### config.mk
export PLATFORM = ihp-sg13g2
export DESIGN_NAME = imem_loader
export DESIGN_NICKNAME = d
export VERILOG_FILES = /design/src/rtl/imem_loader.sv
export SDC_FILE = /design/constraint.sdc
export NUM_CORES = 1
export LEC_CHECK = 0
export BUFFER_PORTS_ARGS = -buffer_cell sg13g2_buf_2
export CAP_MARGIN = 15
export CORE_ASPECT_RATIO = 0.8
export CORE_MARGIN = 22
export CORE_UTILIZATION = 51
export CTS_CLUSTER_DIAMETER = 200
export CTS_CLUSTER_SIZE = 6
export DETAILED_ROUTE_END_ITERATION = 10
export PLACE_DENSITY = 0.89
export REMOVE_ABC_BUFFERS = 1
export SLEW_MARGIN = 15
export SYNTH_ARGS = -nofsm -noshare
export SYNTH_HDL_FRONTEND = slang
export SYNTH_SLANG_ARGS = --single-unit
### constraint.sdc
create_clock -name clk -period 1.23 [get_ports clk]
set_input_delay 0.246 -clock clk [delete_from_list [all_inputs] [get_ports clk]]
set_output_delay 0.246 -clock clk [all_outputs]
set_load 0.05 [all_outputs]
### src/rtl/imem_loader.sv
// Boot loader: framed byte stream (LEN_LO, LEN_HI, 4*N little-endian payload bytes) -> imem word writes.
// Optional trailing XOR checksum byte when LOADER_CHECKSUM_EN is defined.
module imem_loader #(
   parameter int DEPTH      = 256,
   parameter int ADDR_WIDTH = 8
) (
   input  logic                  clk,
   input  logic                  rst_n,
   input  logic                  start,
   input  logic                  byte_valid,
   input  logic [7:0]            byte_data,
   output logic                  byte_ready,
   output logic                  we,
   output logic [ADDR_WIDTH-1:0] waddr,
   output logic [31:0]           wdata,
   output logic                  busy,
   output logic                  cpu_hold,
   output logic                  done,
   output logic                  error
);

   localparam logic [2:0] S_IDLE   = 3'd0;
   localparam logic [2:0] S_LEN_LO = 3'd1;
   localparam logic [2:0] S_LEN_HI = 3'd2;
   localparam logic [2:0] S_DATA   = 3'd3;
   // S_FIN is the cycle carrying the final write; done rises after it
   localparam logic [2:0] S_FIN    = 3'd4;
`ifdef LOADER_CHECKSUM_EN
   localparam logic [2:0] S_CHK    = 3'd5;
`endif
   localparam logic [16:0] DEPTH_L = 17'(DEPTH);

   logic [2:0]            state_q, state_d;
   logic [7:0]            len_lo_q, len_lo_d;
   logic [ADDR_WIDTH:0]   n_q, n_d;
   logic [ADDR_WIDTH:0]   word_idx_q, word_idx_d;
   logic [1:0]            byte_idx_q, byte_idx_d;
   logic [23:0]           asm_q, asm_d;
   logic                  we_q, we_d;
   logic [ADDR_WIDTH-1:0] waddr_q, waddr_d;
   logic [31:0]           wdata_q, wdata_d;
   logic                  busy_q, busy_d;
   logic                  done_q, done_d;
   logic                  error_q, error_d;
`ifdef LOADER_CHECKSUM_EN
   logic [7:0]            csum_q, csum_d;
`endif
   logic                  accept;
   logic [15:0]           len;

   assign byte_ready = (state_q == S_LEN_LO) || (state_q == S_LEN_HI) || (state_q == S_DATA)
`ifdef LOADER_CHECKSUM_EN
                       || (state_q == S_CHK)
`endif
                       ;
   assign accept   = byte_valid & byte_ready;
   assign len      = {byte_data, len_lo_q};
   assign we       = we_q;
   assign waddr    = waddr_q;
   assign wdata    = wdata_q;
   assign busy     = busy_q;
   assign cpu_hold = busy_q;
   assign done     = done_q;
   assign error    = error_q;

   always_comb begin
      state_d    = state_q;
      len_lo_d   = len_lo_q;
      n_d        = n_q;
      word_idx_d = word_idx_q;
      byte_idx_d = byte_idx_q;
      asm_d      = asm_q;
      we_d       = 1'b0;
      waddr_d    = waddr_q;
      wdata_d    = wdata_q;
      busy_d     = busy_q;
      done_d     = done_q;
      error_d    = error_q;
`ifdef LOADER_CHECKSUM_EN
      csum_d     = csum_q;
`endif
      case (state_q)
         S_IDLE: begin
            if (start) begin
               done_d     = 1'b0;
               error_d    = 1'b0;
               busy_d     = 1'b1;
               word_idx_d = '0;
               byte_idx_d = '0;
`ifdef LOADER_CHECKSUM_EN
               csum_d     = 8'h00;
`endif
               state_d    = S_LEN_LO;
            end
         end
         S_LEN_LO: begin
            if (accept) begin
               len_lo_d = byte_data;
               state_d  = S_LEN_HI;
            end
         end
         S_LEN_HI: begin
            if (accept) begin
               if (len == 16'd0) begin
`ifdef LOADER_CHECKSUM_EN
                  state_d = S_CHK;
`else
                  done_d  = 1'b1;
                  busy_d  = 1'b0;
                  state_d = S_IDLE;
`endif
               end else if ({1'b0, len} > DEPTH_L) begin
                  error_d = 1'b1;
                  busy_d  = 1'b0;
                  state_d = S_IDLE;
               end else begin
                  n_d     = len[ADDR_WIDTH:0];
                  state_d = S_DATA;
               end
            end
         end
         S_DATA: begin
            if (accept) begin
`ifdef LOADER_CHECKSUM_EN
               csum_d = csum_q ^ byte_data;
`endif
               byte_idx_d = byte_idx_q + 2'd1;
               case (byte_idx_q)
                  2'd0: asm_d[7:0]   = byte_data;
                  2'd1: asm_d[15:8]  = byte_data;
                  2'd2: asm_d[23:16] = byte_data;
                  default: begin
                     we_d       = 1'b1;
                     waddr_d    = word_idx_q[ADDR_WIDTH-1:0];
                     wdata_d    = {byte_data, asm_q};
                     word_idx_d = word_idx_q + 1'b1;
                     if (word_idx_q + 1'b1 == n_q) begin
                        state_d = S_FIN;
                     end
                  end
               endcase
            end
         end
         S_FIN: begin
`ifdef LOADER_CHECKSUM_EN
            state_d = S_CHK;
`else
            done_d  = 1'b1;
            busy_d  = 1'b0;
            state_d = S_IDLE;
`endif
         end
`ifdef LOADER_CHECKSUM_EN
         S_CHK: begin
            if (accept) begin
               if (byte_data == csum_q) begin
                  done_d = 1'b1;
               end else begin
                  error_d = 1'b1;
               end
               busy_d  = 1'b0;
               state_d = S_IDLE;
            end
         end
`endif
         default: state_d = S_IDLE;
      endcase
   end

   always_ff @(posedge clk or negedge rst_n) begin
      if (!rst_n) begin
         state_q    <= S_IDLE;
         len_lo_q   <= '0;
         n_q        <= '0;
         word_idx_q <= '0;
         byte_idx_q <= '0;
         asm_q      <= '0;
         we_q       <= 1'b0;
         waddr_q    <= '0;
         wdata_q    <= '0;
         busy_q     <= 1'b0;
         done_q     <= 1'b0;
         error_q    <= 1'b0;
`ifdef LOADER_CHECKSUM_EN
         csum_q     <= '0;
`endif
      end else begin
         state_q    <= state_d;
         len_lo_q   <= len_lo_d;
         n_q        <= n_d;
         word_idx_q <= word_idx_d;
         byte_idx_q <= byte_idx_d;
         asm_q      <= asm_d;
         we_q       <= we_d;
         waddr_q    <= waddr_d;
         wdata_q    <= wdata_d;
         busy_q     <= busy_d;
         done_q     <= done_d;
         error_q    <= error_d;
`ifdef LOADER_CHECKSUM_EN
         csum_q     <= csum_d;
`endif
      end
   end

endmodule

==> results of run 1 <==
-- cells in the final DEF, fill, tap and decap left out, drive strengths merged, types with 4 or more instances in the layout --
cell type,instances
nor2,13
xor2,4
nor4,6
nor3,9
mux2,82
nand3,7
inv,22
xnor2,5
buf,160
dfrbpq,99
a21o,7
a21oi,10
nand2,13
and2,5
nand4,4
nor2b,6
o21ai,16
and3,5
nand2b,6
-- Yosys cell counts (all sizes together) --
library cell  count  area, sq um
and3              5         63.5
nand2b            6         54.4
nor4              6         87.1
nand3             7         63.5
mux2             82         1490
a21o              7         88.9
nand4             4         43.5
nor2             13         98.0
a21oi            10         90.7
nand2            13         94.3
xor2              4         58.1
a221oi            2         29.0
xnor2             5         72.6
nor3              9         96.2
inv               9         54.4
nand3b            2         25.4
buf              17          223
o21ai            16          145
and2              5         45.4
dfrbpq           99         4850
and4              2         30.8
or2               2         18.1
a22oi             2         21.7
nor2b             6         58.1
-- critical path, stage by stage, from the launching register on --
cell and delay [ns]:
sg13g2_dfrbpq_2 0.20, sg13g2_and4_2 0.22, sg13g2_and3_2 0.18, sg13g2_xnor2_1 0.09, sg13g2_nor4_2 0.20, sg13g2_nand2b_1 0.12, sg13g2_buf_2 0.10, sg13g2_nor2_2 0.04
-- state kept, by name, indices dropped and copies added (netlist names) --
signal	flops
word_idx_q	9
waddr	8
byte_idx_q	2
state_q	3
done	1
we	1
asm_q	24
len_lo_q	8
busy	1
n_q	9
wdata	32
error	1
-- final cells by class --
class                   instances  area (sq um)  share of cell area
multi-input cells             208          2830               0.287
clock buffers                  17           749              0.0759
repair buffers                143          1300               0.132
inverters                       9          54.4             0.00551
flip-flops and latches         99          4860               0.492
clock inverters                13          70.8             0.00717
-- worst min path at each step --
stage               cells past startpoint                      start                        end
floorplan                               1  word_idx_q[8]$_DFFE_PN0P_  word_idx_q[8]$_DFFE_PN0P_
global placement                        2           done$_DFFE_PN0P_           done$_DFFE_PN0P_
detailed placement                      2           done$_DFFE_PN0P_           done$_DFFE_PN0P_
CTS                                     1                      rst_n           done$_DFFE_PN0P_
global route                            1                      rst_n           busy$_DFFE_PN0P_
finish                                  1                      rst_n           busy$_DFFE_PN0P_
-- logic make-up (layout without fill, tap and decap cells) --
logic type,Yosys count,in the layout,share of synthesized area
compound gates,37,37,0.0475
xor+xnor,9,9,0.0165
buf+inv,26,182,0.0351
flops,99,99,0.614
mux,82,82,0.189
simple gates,80,80,0.0985
-- layer usage --
layer   GRT usage  share of wire  vias to the layer above  routed length (um)
Metal1          -              -                     1563                   -
Metal2      0.186           0.54                     1469                8080
Metal3      0.111           0.43                       87                6490
Metal4          0          0.029                        0                 432
Metal5          0              0                        -                   0
-- per-stage QoR --
stage	TNS, ns	setup slack (ns)	std cells	power (W)	hold slack [ns]
after floorplan	-19.53	-0.618	316	0.00865	0.284
after global placement	-0.975	-0.111	450	0.00969	0.280
after detailed placement	-1.12	-0.132	451	0.00981	0.282
after CTS	-0.0267	-0.0160	484	0.0128	0.180
after global routing	-0.803	-0.0723	489	0.0133	0.167
final	-0.0850	-0.0349	489	0.0128	0.176
-- what timing repair did --
item,CTS,global route
pin swaps,7,10
setup endpoints to repair,13,24
setup buffers,3,6
resized for setup,11,13
-- power by group through the flow --
stage / clock network [W] / registers (W) / logic (W)
3_5_place_dp: 0 / 0.00654 / 0.00327
2_1_floorplan: 0 / 0.00744 / 0.00121
5_1_grt: 0.00310 / 0.00663 / 0.00354
6_report: 0.00296 / 0.00653 / 0.00333
4_1_cts: 0.00298 / 0.00653 / 0.00333
3_3_place_gp: 0 / 0.00649 / 0.00320
==> impl_results.md, run 1 <==
- Run status: finished, violations left
- Failing checks: max-fanout violations, negative setup slack
- Number of pins exceeding their max-slew limit in the final report: 0
- Final standard cell area without fillers: 9870 sq um
- Total number of vias: 3,119
- Path depth of the worst reg2reg path: 7
- Placed wire-length estimate after detailed placement: 10,800 um
- Number of nets in the finished design: 490
- Category of the most critical setup path: reg2reg
- CTS sink count: 99
- Total die area: 28,500 sq um
- Final WS setup: -0.0349 ns
- Final worst-path cycle share: 1.03
- Switching power: ~0.0034 W
- Internal power summed over all cells: 0.00947 W
- Area Growth Syn to Fin: 24.9%
- Fraction of layout cells with a size suffix above 1: 0.258
- Global placer's final weighted congestion: 0.530
- Post-synthesis register bit count: 99
- Pin slew with the least headroom to its limit: 0.237 ns
- Final cell utilization of the core: 0.649
- Number of DRC markers in iteration 0: 197
- Critical path destination: state_q[2]$_DFFE_PN0P_
- Max_slew headroom: 0.905
- Number of rows in the core area: 29
- Path type of the worst min-delay path: in2async
- Maximum number of pins on one net before global-route repair: 17
- First-pass iteration count of the detailed router: 4
- Antenna diode count: 0
- Capturing element type of the critical path: flip-flop
- Number of buffers inserted during clock tree synthesis: 17
- Clock Skews: approximately 0.0085 ns
- Clock latency on the worst-skew pair: 0.30 ns
- CTS tree: built
- Number of fill cells in the layout: around 670
- Static leakage: 421 nW
- Final hold violation count: 0
- Total core area: 15,200 sq um
- Worst VDD drop: 13.0 mV
- Setup slack, reg-to-reg: -0.03 ns
- Post-synthesis cell type count: 34
- Share of power burned in combinational logic: 0.260
- Cell Area, Synth: 7900 sq um
- Antenna violations before repair: 0
- Average instance area after synthesis: 23.7 sq um
- Overflow after GRT: 0
- Startpoint kind of the worst setup timing path: flip-flop
- # DRC: 0
- Antenna violation net count after detailed routing: 0
- Via density: 6.38
- PortBufs: 57
- Setup repair after global routing missed its margin: yes
- Final setup violation count: 6
- Horizontal extent of the die: 183 um
- Part of the total power dissipated in sequential elements: 0.509
- Critical Path Fanout Max: 4
- Reg2Reg Launch Point: word_idx_q[3]$_DFFE_PN0P_
- Sequential cell area fraction in the yosys report: 0.614
- Number of I/O pins: 58
- Global-route wire length before repair: 22,700 um
- # H-tree levels: 4
- Data arrival time of the critical path: 1.45 ns
- Placed Area: 8890 sq um
- Initial standard-cell utilization of the core: 0.520
- Max-cap violations: 0
- Yosys warnings: 1
- Tmin final: around 1.3 ns
- Clk root buf: sg13g2_buf_8
- Hold buffer count at CTS: 0
- Global Route Usage Sum: 0.0721
- Average routed wire per standard cell: 30.7 um
- Largest buffer count on any clock path: 2
- Switching power share of the total: 0.261
- Max-fanout violation count: 1
- Total Wirelength: 15,000 um
- Critical Path Start: word_idx_q[3]$_DFFE_PN0P_
- Instance count of the mapped netlist: 333
- Die span in y: 155 um
- Max Fclk: 791 MHz
- Capture instance of the worst register-to-register path: state_q[2]$_DFFE_PN0P_
- Vias in the first global route: 3,215
- P per Cell Area: 1300 nW/um^2
- Required time of the critical path: between 1 and 1.5 ns
- Share of power burned in the clock network: 0.231
- N_taps: 0
- Clock-pin slew of the registers on the worst-case setup and hold paths: 0.03 ns
(Power assumes the default switching activity.)
==> run 2: changes to the inputs <==
--- a/config.mk
+++ b/config.mk
@@ -9,11 +9,11 @@
 export CAP_MARGIN = 15
 export CORE_ASPECT_RATIO = 0.8
 export CORE_MARGIN = 22
-export CORE_UTILIZATION = 51
+export CORE_UTILIZATION = 29
 export CTS_CLUSTER_DIAMETER = 200
 export CTS_CLUSTER_SIZE = 6
 export DETAILED_ROUTE_END_ITERATION = 10
-export PLACE_DENSITY = 0.89
+export PLACE_DENSITY = 0.6
 export REMOVE_ABC_BUFFERS = 1
 export SLEW_MARGIN = 15
 export SYNTH_ARGS = -nofsm -noshare
==> impl_results.md, run 2 (synthesis results as in run 1) <==
- Data arrival time of the critical path: 1.42 ns
- PortBufs: 57
- Total die area: 43,800 sq um
- Overflow after GRT: 0
- Pin slew with the least headroom to its limit: approximately 0.24 ns
- Static leakage: 1110 nW
- Area Growth Syn to Fin: 25.7%
- Final hold violation count: 0
- Number of nets in the finished design: 498
- Final WS setup: -0.0127 ns
- Share of power burned in combinational logic: 0.261
- N_taps: 0
- Initial standard-cell utilization of the core: 0.298
- Hold Slack: 0.237 ns
- P per Cell Area: 1290 nW/um^2
- # H-tree levels: 4
- Horizontal extent of the die: between 200 and 250 um
- First-pass iteration count of the detailed router: 4
- Clk root buf: sg13g2_buf_8
- Final setup violation count: 2
- Total number of vias: 2,975
- Required time of the critical path: 1.41 ns
- Clock Skews: 0.00490 ns
- Number of pins exceeding their max-slew limit in the final report: 0
- Critical Path Fanout Max: 4
- Category of the most critical setup path: reg2reg
- Max-fanout violation count: 1
- Place WS: -0.154 ns
- Share of power burned in the clock network: 0.231
- Max-cap violations: 0
- Maximum number of pins on one net before global-route repair: 17
- Vias in the first global route: 3,284
- Via density: ~6
- Tmin final: 1.24 ns
- Fraction of layout cells with a size suffix above 1: 0.241
- Commonest non-fill, non-tap cell in the layout: sg13g2_dfrbpq_1
- Commonest non-fill, non-tap cells in the layout: sg13g2_dfrbpq_1, sg13g2_mux2_1, sg13g2_buf_1, sg13g2_buf_2, sg13g2_inv_1
- Antenna diode count: 0
- Run status: finished, violations left
- Number of DRC markers in iteration 0: 125
- Part of the total power dissipated in sequential elements: 0.508
- Number of rows in the core area: 38
- Instance count after placement with tap cells included: 459
- Setup repair after global routing missed its margin: yes
- Max_slew headroom: 0.904
- Final worst-path cycle share: 1.01
- Worst VDD drop: about 18 mV
- Total Wirelength: between 10,000 and 15,000 um
- Capturing element type of the critical path: flip-flop
- Number of fill cells in the layout: 1,617
- Average routed wire per standard cell: 29.7 um
- Number of buffers inserted during clock tree synthesis: 17
- Die span in y: 192 um
- CTS sink count: 99
- Path type of the worst min-delay path: in2async
- Number of flip-flops under the largest register name: 32
- Switching power: 0.00330 W
- Number of I/O pins: 58
- Total core area: about 26,000 sq um
- Switching power share of the total: 0.258
- Clock latency on the worst-skew pair: about 0.30 ns
- Non-filler instance count after layout: 497
- Sum of internal, switching and leakage power: 0.0128 W
- Failing checks: max-fanout violations, negative setup slack
- CTS tree: built
- Antenna violations before repair: 0
- Global Route Usage Sum: 0.0465
- Largest buffer count on any clock path: 2
- Placed wire-length estimate after detailed placement: about 12,000 um
- Clock-pin slew of the registers on the worst-case setup and hold paths: ~0.030 ns
- # DRC: 0
- Hold buffer count at CTS: 0
- Global-route wire length before repair: 22,800 um
- Max Fclk: slightly above 800 MHz
- Startpoint kind of the worst setup timing path: flip-flop
- Antenna violation net count after detailed routing: 0
- Post-Route Setup TNS: -0.0247 ns
- Internal power summed over all cells: approximately 0.0095 W
- Global placer's final weighted congestion: 0.496
-- run 2: timing repair --
item                       in CTS  in global routing
pin swaps                       5                 13
cloned                          0                  0
setup endpoints to repair      13                 23
gates resized for setup         9                  7
setup buffers                   3                  7
-- run 2: final timing paths --
check / startpoint / to / slack, ns / cells past startpoint
max: word_idx_q[2]$_DFFE_PN0P_ / state_q[0]$_DFFE_PN0P_ / -0.01 / 7
min: rst_n / error$_DFFE_PN0P_ / 0.24 / 1
max reg2reg: word_idx_q[2]$_DFFE_PN0P_ / state_q[0]$_DFFE_PN0P_ / -0.01 / 7
min reg2reg: done$_DFFE_PN0P_ / done$_DFFE_PN0P_ / 0.28 / 2
max in group asynchronous: rst_n / wdata[17]$_DFFE_PN0P_ / 0.55 / 3
min in group clk: start / busy$_DFFE_PN0P_ / 0.26 / 4
-- run 2: per-stage QoR --
step,cell area (sq um),utilization
finish,9930,0.375
global route,9930,0.375
CTS,9860,0.372
detailed placement,8970,0.339
global placement,8970,0.339
floorplan,7680,-
-- run 2: worst max-delay path, stage by stage, from the launching register on --
cell             delay (ns)
sg13g2_dfrbpq_2        0.21
sg13g2_buf_8           0.08
sg13g2_xor2_1          0.15
sg13g2_mux2_1          0.14
sg13g2_a22oi_1         0.10
sg13g2_nor4_2          0.22
sg13g2_nand2b_1        0.11
sg13g2_a21o_1          0.13
-- run 2: area by class of cell --
type | count | area (sq um) | share of cell area
clock buffer | 17 | 749 | 0.0755
sequential | 99 | 4860 | 0.489
clock inverter | 13 | 70.8 | 0.00713
timing repair buffer | 151 | 1380 | 0.139
inverter | 9 | 54.4 | 0.00548
multi-input combinational | 208 | 2810 | 0.283
-- run 2: power groups by stage --
stage / clock network, W / logic (W) / registers, W
floorplan: 0 / 0.00121 / 0.00744
global placement: 0 / 0.00332 / 0.00651
detailed placement: 0 / 0.00335 / 0.00654
CTS: 0.00301 / 0.00337 / 0.00653
global route: 0.00312 / 0.00358 / 0.00663
finish: 0.00295 / 0.00334 / 0.00651
-- run 2: per-layer routing --
metal	wire length, um	vias up	GRT usage
Metal1	-	1582	-
Metal2	7460	1361	0.106
Metal3	7220	32	0.0819
Metal4	104	0	0
Metal5	0	-	0
==> run 3: changes to the inputs <==
--- a/config.mk
+++ b/config.mk
@@ -5,6 +5,7 @@
 export SDC_FILE = /design/constraint.sdc
 export NUM_CORES = 1
 export LEC_CHECK = 0
+export ABC_AREA = 1
 export BUFFER_PORTS_ARGS = -buffer_cell sg13g2_buf_2
 export CAP_MARGIN = 15
 export CORE_ASPECT_RATIO = 0.8
==> impl_results.md, run 3 <==
- Total die area: 43,400 sq um
- Vias in the first global route: 3,804
- Horizontal extent of the die: 228 um
- Number of buffers inserted during clock tree synthesis: 17
- Global placer's final weighted congestion: 0.521
- Cell Area, Synth: 7820 sq um
- Critical Path Fanout Max: 2
- Routing usage on Metal2: 0.110
- Tmin final: 1.37 ns
- Share of the synthesized area in compound gates (AO/OA/AOI/OAI): 0.0870
- Multiplexer fraction of the synthesized cell area: 0.0603
- Peak-usage layer in the global routing report: Metal2
- Overflow after GRT: 0
- Number of fill cells in the layout: 1,636
- Worst VDD drop: roughly 15 mV
- Internal power summed over all cells: 0.00761 W
- Path type of the worst min-delay path: in2reg
- Instance count after placement with tap cells included: 592
- Capture instance of the worst register-to-register path: state_q[2]$_DFFE_PN0P_
- P per Cell Area: slightly above 900 nW/um^2
- Post-synthesis cell type count: 25
- Global-route wire length before repair: 24,100 um
- Antenna violation net count after detailed routing: 0
- Die span in y: about 190 um
- Maximum number of pins on one net before global-route repair: 17
- Synthesized-area fraction occupied by and/or/nand/nor cells: 0.179
- Share of power burned in the clock network: 0.309
- Setup repair after global routing missed its margin: yes
- CTS sink count: 99
- Pin slew with the least headroom to its limit: 0.208 ns
- Run status: finished, violations left
- Capturing element type of the critical path: flip-flop
- Post-synthesis register bit count: 99
- Switching power share of the total: 0.209
- Clk root buf: sg13g2_buf_8
- Switching power: 0.00201 W
- Final setup violation count: 3
- Max Fclk: roughly 730 MHz
- Post-Route Setup TNS: -0.358 ns
- Yosys warnings: 1
- Average instance area after synthesis: 18.0 sq um
- Static leakage: 1060 nW
- Required time of the critical path: between 1 and 1.5 ns
- Area Growth Syn to Fin: 32.8%
- Clock Skews: 0.0130 ns
- Max_slew headroom: 0.917
- Number of flip-flops under the largest register name: 32
- Worst Hold Path Cells: 3
- Metal3 capacity usage during global routing: 0.0848
- Xor-xnor portion of the synthesized cell area: 0.00557
- Fraction of layout cells with a size suffix above 1: 0.231
- Final hold violation count: 0
- # DRC: 0
- Sequential cell area fraction in the yosys report: 0.620
- Largest buffer count on any clock path: 2
- Reg2Reg Launch Point: word_idx_q[0]$_DFFE_PN0P_
- Largest family of logic cells by synthesized area: simple AND/OR/NAND/NOR gates
- Number of nets in the finished design: 638
- Number of I/O pins: 58
- Setup slack, reg-to-reg: -0.14 ns
- PortBufs: 57
- Data arrival time of the critical path: roughly 1.5 ns
- Worst Hold Path EP: n_q[8]$_DFFE_PN0P_
- Startpoint kind of the worst setup timing path: flip-flop
- Path depth of the worst reg2reg path: 12
- Share of power burned in combinational logic: 0.133
- Global-route track usage on Metal4: 0
- Clock latency on the worst-skew pair: 0.30 ns
- Clock-pin slew of the registers on the worst-case setup and hold paths: 0.03 ns
- Final cell utilization of the core: 0.394
- Top area cells in the synthesized netlist: sg13g2_dfrbpq_1, sg13g2_nand2_1, sg13g2_mux2_1, sg13g2_o21ai_1, sg13g2_inv_1
- Number of pins exceeding their max-slew limit in the final report: 0
- Final worst-path cycle share: 1.12
- Failing checks: max-fanout violations, negative setup slack
- Average routed wire per standard cell: 24.3 um
- Instance count of the mapped netlist: 435
- Total number of vias: 3,562
- Antenna diode count: 0
- Number of rows in the core area: 38
- Area fraction of the dominant cell type after synthesis: 0.620
- Initial standard-cell utilization of the core: 0.297
- Global Route Usage Sum: 0.0481
- Max-fanout violation count: 1
- Max-cap violations: 0
- Commonest non-fill, non-tap cell in the layout: sg13g2_dfrbpq_1
- Number of DRC markers in iteration 0: 142
- Total core area: 26,300 sq um
- Commonest cells in the synthesized netlist: sg13g2_dfrbpq_1, sg13g2_nand2_1, sg13g2_o21ai_1, sg13g2_inv_1, sg13g2_nor2_1
- Antenna violations before repair: 0
- Most used standard cell by instance count after synthesis: sg13g2_dfrbpq_1
- Total Wirelength: 15,500 um
- N_taps: 0
- Non-filler instance count after layout: 637
- Placed wire-length estimate after detailed placement: 12,000 um
- Part of the total power dissipated in sequential elements: 0.558
- Commonest non-fill, non-tap cells in the layout: sg13g2_dfrbpq_1, sg13g2_buf_1, sg13g2_buf_2, sg13g2_nand2_1, sg13g2_inv_1
- Startpoint of the worst hold path: byte_data[0]
- First-pass iteration count of the detailed router: 4
- Final WS setup: -0.142 ns
- Category of the most critical setup path: reg2reg
- Library cell with the largest summed area after synthesis: sg13g2_dfrbpq_1
- # H-tree levels: 4
- CTS tree: built
- Top flip-flop cell by instance count after synthesis: sg13g2_dfrbpq_1
- Via density: around 5.6
-- run 3: cell types whose count changed after synthesis, sizes merged, moves of 5 or more --
cell | before | now
nand2 | 13 | 90
inv | 9 | 47
o21ai | 16 | 50
a21o | 7 | 2
nor2 | 13 | 35
nand3 | 7 | 22
a21oi | 10 | 21
mux2 | 82 | 26
nand2b | 6 | 1
-- run 3: worst max-delay path by stage --
stage	slack [ns]	cells past startpoint	start	to
floorplan	-1.50	8	byte_valid	word_idx_q[1]$_DFFE_PN0P_
global placement	-0.12	9	byte_data[5]	n_q[0]$_DFFE_PN0P_
detailed placement	-0.32	9	byte_valid	wdata[6]$_DFFE_PN0P_
CTS	-0.12	13	word_idx_q[0]$_DFFE_PN0P_	state_q[1]$_DFFE_PN0P_
global route	-0.28	14	word_idx_q[3]$_DFFE_PN0P_	state_q[1]$_DFFE_PN0P_
finish	-0.14	12	word_idx_q[0]$_DFFE_PN0P_	state_q[2]$_DFFE_PN0P_
-- run 3: cell type report --
cell class	instances	area, sq um	share of cell area
clock buffer	17	749	0.0722
clock inverter	13	70.8	0.00682
inverter	47	259	0.0250
multi-input combinational	274	2670	0.257
sequential	99	4850	0.467
timing repair buffer	187	1780	0.171
-- run 3: power by group through the flow --
stage          Clock [W]  Sequential, W  Combinational, W
6_report         0.00298        0.00536           0.00128
5_1_grt          0.00312        0.00541           0.00142
4_1_cts          0.00303        0.00537           0.00124
3_5_place_dp           0        0.00541           0.00123
3_3_place_gp           0        0.00540           0.00120
2_1_floorplan          0        0.00550          0.000606
-- run 3: kinds of logic after synthesis --
logic type	count (synthesis)
and+or+nand+nor	171
xor gates and xnor gates	3
buffers and inverters	62
AOI/OAI and AO/OA	74
muxes	26
DFF	99
-- run 3: worst max-delay path, cell delays in order, from the launching register on --
cell and delay [ns]:
sg13g2_dfrbpq_2 0.20, sg13g2_nand2_2 0.06, sg13g2_nor3_2 0.09, sg13g2_buf_1 0.12, sg13g2_nand4_1 0.13, sg13g2_buf_1 0.11
sg13g2_nand2_2 0.05, sg13g2_buf_1 0.07, sg13g2_buf_1 0.08, sg13g2_nor2_1 0.04, sg13g2_nor3_1 0.11, sg13g2_nand3_1 0.11
sg13g2_a21oi_1 0.07
-- run 3: stage by stage --
stage / setup slack, ns / instance area, sq um / hold slack, ns / total power (W)
global placement: -0.123 / 9280 / 0.279 / 0.00660
finish: -0.142 / 10400 / 0.206 / 0.00962
global route: -0.280 / 10400 / 0.202 / 0.00995
CTS: -0.118 / 10200 / 0.194 / 0.00963
detailed placement: -0.316 / 9290 / 0.282 / 0.00664
floorplan: -1.50 / 7700 / 0.268 / 0.00611
-- run 3: timing repair --
action / in CTS / in global routing
endpoints found under the setup margin: 18 / 61
hold buffers: 0 / 0
setup buffers: 4 / 14
pin swaps: 4 / 14
endpoints found under the hold margin: 0 / 0
gates resized for setup: 12 / 26
-- run 3: metal layers --
metal	share of wire	wire, um
Metal2	0.52	8010
Metal4	0.017	257
Metal5	0	0
Metal3	0.47	7200
